$ cat config.mk
export PLATFORM = asap7
export DESIGN_NAME = systolic_feeder
export DESIGN_NICKNAME = d
export VERILOG_FILES = /design/src/rtl/systolic_feeder_pkg.sv /design/src/rtl/systolic_feeder_skew_lane.sv /design/src/rtl/systolic_feeder.sv
export SDC_FILE = /design/constraint.sdc
export NUM_CORES = 2
export LEC_CHECK = 0
export ABC_AREA = 0
export BUFFER_PORTS_ARGS = -buffer_cell BUFx2_ASAP7_75t_R
export CAP_MARGIN = 20
export CORE_AREA = 1 1 43.2 43.4
export CORNER = TC
export CTS_BUF_LIST = BUFx16f_ASAP7_75t_R
export DETAILED_ROUTE_END_ITERATION = 7
export DIE_AREA = 0 0 44.2 44.4
export GPL_ROUTABILITY_DRIVEN = 0
export PLACE_DENSITY_LB_ADDON = 0.1
export SYNTH_ARGS = -nofsm -noshare
export SYNTH_HDL_FRONTEND = slang
export SYNTH_HIERARCHICAL = 1
export SYNTH_MINIMUM_KEEP_SIZE = 0
export SYNTH_SLANG_ARGS = --single-unit
$ cat constraint.sdc
# times in ps, capacitances in fF
create_clock -name clk_i -period 4300 [get_ports clk_i]
set_clock_uncertainty 10 [all_clocks]
set_input_delay 215 -clock clk_i [delete_from_list [all_inputs] [get_ports clk_i]]
set_output_delay 215 -clock clk_i [all_outputs]
set_load 3 [all_outputs]
$ cat src/rtl/systolic_feeder_pkg.sv
// systolic_pkg: FSM encoding, write-select codes and stream sizing shared by the feeder.
package systolic_pkg;
    localparam logic [1:0] IDLE   = 2'd0;
    localparam logic [1:0] STREAM = 2'd1;
    localparam logic [1:0] DONE   = 2'd2;
    localparam logic SEL_A = 1'b0;
    localparam logic SEL_B = 1'b1;
    // A stream of 3*DIM-2 beats lets the last products ripple to the far corner.
    function automatic int stream_len(input int dim);
        return 3 * dim - 2;
    endfunction
    function automatic int cnt_w(input int dim);
        return $clog2(3 * dim - 2);
    endfunction
endpackage

$ cat src/rtl/systolic_feeder_skew_lane.sv
// skew_lane: picks element t-LANE of a stored row/column, zero outside the DIM-wide window.
module skew_lane import systolic_pkg::*; #(
    parameter int DATA_WIDTH = 32,
    parameter int DIM = 4,
    parameter int LANE = 0,
    parameter int CW = cnt_w(DIM)
) (
    input  logic [CW-1:0]             t,
    input  logic [DIM*DATA_WIDTH-1:0] vec,
    output logic [DATA_WIDTH-1:0]     elem
);
    localparam int IW = $clog2(DIM);
    localparam logic [CW:0] LANE_W = (CW+1)'(LANE);
    localparam logic [CW:0] DIM_W = (CW+1)'(DIM);
    logic [CW:0] k;
    assign k = {1'b0, t} - LANE_W;
    assign elem = ({1'b0, t} >= LANE_W && k < DIM_W) ? vec[k[IW-1:0]*DATA_WIDTH +: DATA_WIDTH] : '0;
endmodule

$ cat src/rtl/systolic_feeder.sv
// systolic_feeder: holds A and B, streams them diagonally skewed into the PE array edge.
module systolic_feeder import systolic_pkg::*; #(
    parameter int DATA_WIDTH = 32,
    parameter int DIM = 4
) (
    input  logic                      clk_i,
    input  logic                      rst_i,
    input  logic                      wr_en_i,
    input  logic                      wr_sel_i,
    input  logic [$clog2(DIM)-1:0]    wr_row_i,
    input  logic [DIM*DATA_WIDTH-1:0] wr_data_i,
    input  logic                      start_i,
    output logic                      busy_o,
    output logic                      valid_o,
    output logic [DIM*DATA_WIDTH-1:0] left_o,
    output logic [DIM*DATA_WIDTH-1:0] up_o,
    output logic                      done_o
);
    localparam int LEN = stream_len(DIM);
    localparam int CW = cnt_w(DIM);
    localparam int RW = $clog2(DIM);
    localparam int W = DIM * DATA_WIDTH;
    logic [1:0] state;
    logic [CW-1:0] t, nt;
    logic last, run_nxt, wr_ok;
    logic [W-1:0] a[DIM], b[DIM], a_nxt[DIM], b_nxt[DIM], b_col[DIM];
    logic [W-1:0] left_nxt, up_nxt;
    assign wr_ok = state == IDLE && wr_en_i;
    assign last = t == CW'(LEN - 1);
    assign nt = state == IDLE ? '0 : t + 1'b1;
    assign run_nxt = (state == IDLE && start_i) || (state == STREAM && !last);
    // Lanes see the post-write storage so a write coinciding with start is streamed.
    for (genvar i = 0; i < DIM; i++) begin : g_row
        assign a_nxt[i] = (wr_ok && wr_sel_i == SEL_A && wr_row_i == RW'(i)) ? wr_data_i : a[i];
        assign b_nxt[i] = (wr_ok && wr_sel_i == SEL_B && wr_row_i == RW'(i)) ? wr_data_i : b[i];
        for (genvar j = 0; j < DIM; j++) begin : g_col
            assign b_col[j][i*DATA_WIDTH +: DATA_WIDTH] = b_nxt[i][j*DATA_WIDTH +: DATA_WIDTH];
        end
        skew_lane #(.DATA_WIDTH(DATA_WIDTH), .DIM(DIM), .LANE(i), .CW(CW)) u_left (
            .t(nt), .vec(a_nxt[i]), .elem(left_nxt[i*DATA_WIDTH +: DATA_WIDTH])
        );
        skew_lane #(.DATA_WIDTH(DATA_WIDTH), .DIM(DIM), .LANE(i), .CW(CW)) u_up (
            .t(nt), .vec(b_col[i]), .elem(up_nxt[i*DATA_WIDTH +: DATA_WIDTH])
        );
    end
    always_ff @(posedge clk_i or posedge rst_i) begin
        if (rst_i) begin
            a <= '{default: '0};
            b <= '{default: '0};
        end else begin
            a <= a_nxt;
            b <= b_nxt;
        end
    end
    always_ff @(posedge clk_i or posedge rst_i) begin
        if (rst_i) begin
            state <= IDLE;
            t <= '0;
            left_o <= '0;
            up_o <= '0;
        end else begin
            state <= state == IDLE ? (start_i ? STREAM : IDLE) : state == STREAM ? (last ? DONE : STREAM) : IDLE;
            t <= run_nxt ? nt : '0;
            left_o <= run_nxt ? left_nxt : '0;
            up_o <= run_nxt ? up_nxt : '0;
        end
    end
    assign valid_o = state == STREAM;
    assign busy_o = state != IDLE;
    assign done_o = state == DONE;
endmodule

==> flow_metrics.tcl <==
set metrics [dict create \
    synth_seq_cells 1286 \
    min_path_type "flop to flop" \
    track_usage 0.135 \
    synth_area_per_cell_sq_um 0.162 \
    start_kind "input pin" \
    intPower_mw 1.35 \
    clock_sinks 1286 \
    initialDrtViolationCount 1649 \
    rows 156 \
    ir_drop_uv 1070 \
    final_area_sq_um 1010 \
    setup_viol 0 \
    dpl.hpwl_microns 14600 \
    nets 7305 \
    power_leakage_nw 627 \
    synthArstFlopShare 1.00 \
    hold_depth 2 \
    combPwrFrac 0.551 \
    required_ps 4368 \
    worstSkewPairLatency_ps 93 \
    path_class "input pin to flop" \
    grt_pass1_vias 52200 \
    hold_viol 0 \
    final_max_slew_viol_count 8 \
    synth-main-ff-cell "DFFASRHQNx1" \
    dpl_cell_area_sq_um 987 \
    synth_area_leaders "DFFASRHQNx1 52%, NOR2x1 9.6%, AO21x1 8.2%" \
    synth_top_area_frac 0.520 \
    antenna_cells 0 \
    yosys.area.top_type "DFFASRHQNx1" \
    swShare 0.351 \
    synth_cell_types 36 \
    finalCriticalPeriod_ps 804 \
    die_area_sq_um 1960 \
    yosysSeqAreaShare 0.520 \
    cts-hold-fix-buffers 0 \
    viasPerCell 7.77 \
    drt-total-wl_microns 22600 \
    setup_slack_ps 3496 \
    grt-ovfl-total 0 \
    cts_buffer_depth 3 \
    netSwitchingPower_mw 0.729 \
    violations "max-slew violations" \
    drive_gt1_frac 0.290 \
    worstPathArrival_ps 873 \
    rsz0062_at_grt "no" \
    grt_pass1_wl_microns 32700 \
    syn_to_final_growth_pct 8.18 \
    endpoint_kind "flop" \
    post_cts_resized 0 \
    vias 59100 \
    tns_ps 0 \
    drt_pre_antenna_iters 4 \
    synth_warnings 40 \
    finalPower_mw 2.08 \
    max_freq_ghz 1.24 \
    syn_area_sq_um 937 \
    synthCells 5774 \
    ios 394 \
    drcViolationCount 0 \
    antenna_left 0 \
    core-area_sq_um 1780 \
    chipWidth_microns 44.2 \
    final_util 0.571 \
    relSlewSlack -0.00780 \
    die_y_microns 44.4 \
    start_util 0.528 \
    post-route-period-util 0.187 \
    ff2ff_path_depth 11 \
    p_per_area_nw_per_um2 2050 \
    drv_cap 0 \
    cts_buffers 72 \
    cts_setup_buffers 0 \
    htreeDepth 3 \
    io_buffers 393 \
    root_buffer "BUFx16f" \
    path_clk_slew_ps 18 \
    post-place-ws_ps 3439 \
    avgRoutedWirePerCell_microns 2.96 \
    grt_max_degree 139 \
    seq_power_share 0.331 \
    status "complete, but fails checks" \
    path_max_fanout 54 \
    cts_tree "done" \
    worst_slew_pin_slew_ps 322 \
    clockPowerShare 0.118 \
]
[cell families (layout without fill, tap and decap cells)]
group,count (synthesis),after routing,share of synthesized area
xor gates and xnor gates,3,3,0.000513
other,1,1286,0.0000467
AOI/OAI and AO/OA,1735,1735,0.205
and+or+nand+nor,1895,1895,0.194
DFF,1286,1286,0.520
buffers and inverters,854,1017,0.0798
[flip-flops by register name (all words and copies together) (netlist names)]
register,cells
a,512
b,512
left_o,128
state,2
t,4
up_o,128
[worst max-delay path, stage by stage]
cell	delay, ps
BUFx2	17
INVx1	22
AND5x2	104
BUFx3	87
BUFx3	99
BUFx3	87
NOR2x1	29
AO21x1	31
NAND2x1	12
OA211x2	32
AOI211x1	13
AND2x4	31
[placed cells by master (no fill, tap or decap), types with 2 or more instances in the layout]
cell and instances:
AND4x2 60, NOR2x1 1027, AO211x2 128, AND2x2 412
INVx2 37, INVx1 421, AND4x1 8, BUFx6f 21
AO21x1 880, INVx3 5, INVx4 6, BUFx16f 73
AO22x2 125, BUFx2 393, AOI211x1 64, BUFx10 5
DFFASRHQNx1 1286, OA211x2 65, AO21x2 400, NAND2x1 130
NOR3x1 2, AOI21x1 2, BUFx3 51, BUFx24 3
XNOR2x2 2, OR3x1 4, AND2x4 231, NAND2x2 2
AO22x1 4, OA21x2 66, AND3x1 12, TIEHIx1 1286
AND5x2 4
[worst paths after layout]
kind | slack, ps | end | start
worst max register to register | 3548 | up_o[60] | state[1]
worst max-delay path | 3496 | up_o[60] | wr_row_i[0]
max in group asynchronous | 3632 | b[291] | rst_i
worst min register to register | 63 | b[241] | b[241]
min in group asynchronous | 131 | left_o[88] | rst_i
worst min-delay path | 63 | b[241] | b[241]
[routing by layer]
layer,global-route usage,up-vias,wire length [microns]
M1,-,20300,-
M2,0.322,34500,8050
M3,0.284,3851,11400
M4,0.0331,440,2580
M5,0.0234,6,562
M6,0,0,0
M7,0,-,0
[cell type report]
class | instances | area, sq um
Clock buffer | 73 | 23.4
Clock inverter | 53 | 3.28
Inverter | 418 | 18.6
Sequential cell | 1286 | 487
Fill cell | 9212 | 762
Tie cell | 1286 | 56.2
Tap cell | 391 | 11.4
Timing Repair Buffer | 473 | 38.5
Multi-Input combinational cell | 3633 | 375
[stage by stage]
stage          instances  hold slack [ps]
2_1_floorplan       7059             60.9
3_3_place_gp        7484             63.4
3_5_place_dp        7486             63.3
4_1_cts             7612             63.3
5_1_grt             7613             64.1
6_report            7613             62.9
[Yosys cell counts (5+ instances only)]
cell	count
AO22x2	125
BUFx12f	78
NOR2x1	1027
NAND2x1	130
BUFx6f	98
AOI211x1	64
INVx1	409
AO21x2	400
DFFASRHQNx1	1286
OA21x2	66
OA211x2	65
BUFx2	112
INVx2	5
AND2x4	231
AO21x1	880
AND3x1	12
AND4x1	8
BUFx4f	13
AND2x2	412
AND4x2	60
BUFx3	135
AO211x2	128
[power by group through the flow]
stage               registers, mW  logic, mW  clock network (mW)
floorplan                   0.716       1.05                   0
global placement            0.695       1.13                   0
detailed placement          0.696       1.13                   0
CTS                         0.688       1.14               0.248
global route                0.694       1.19               0.258
finish                      0.687       1.14               0.246
(Power assumes the default switching activity.)
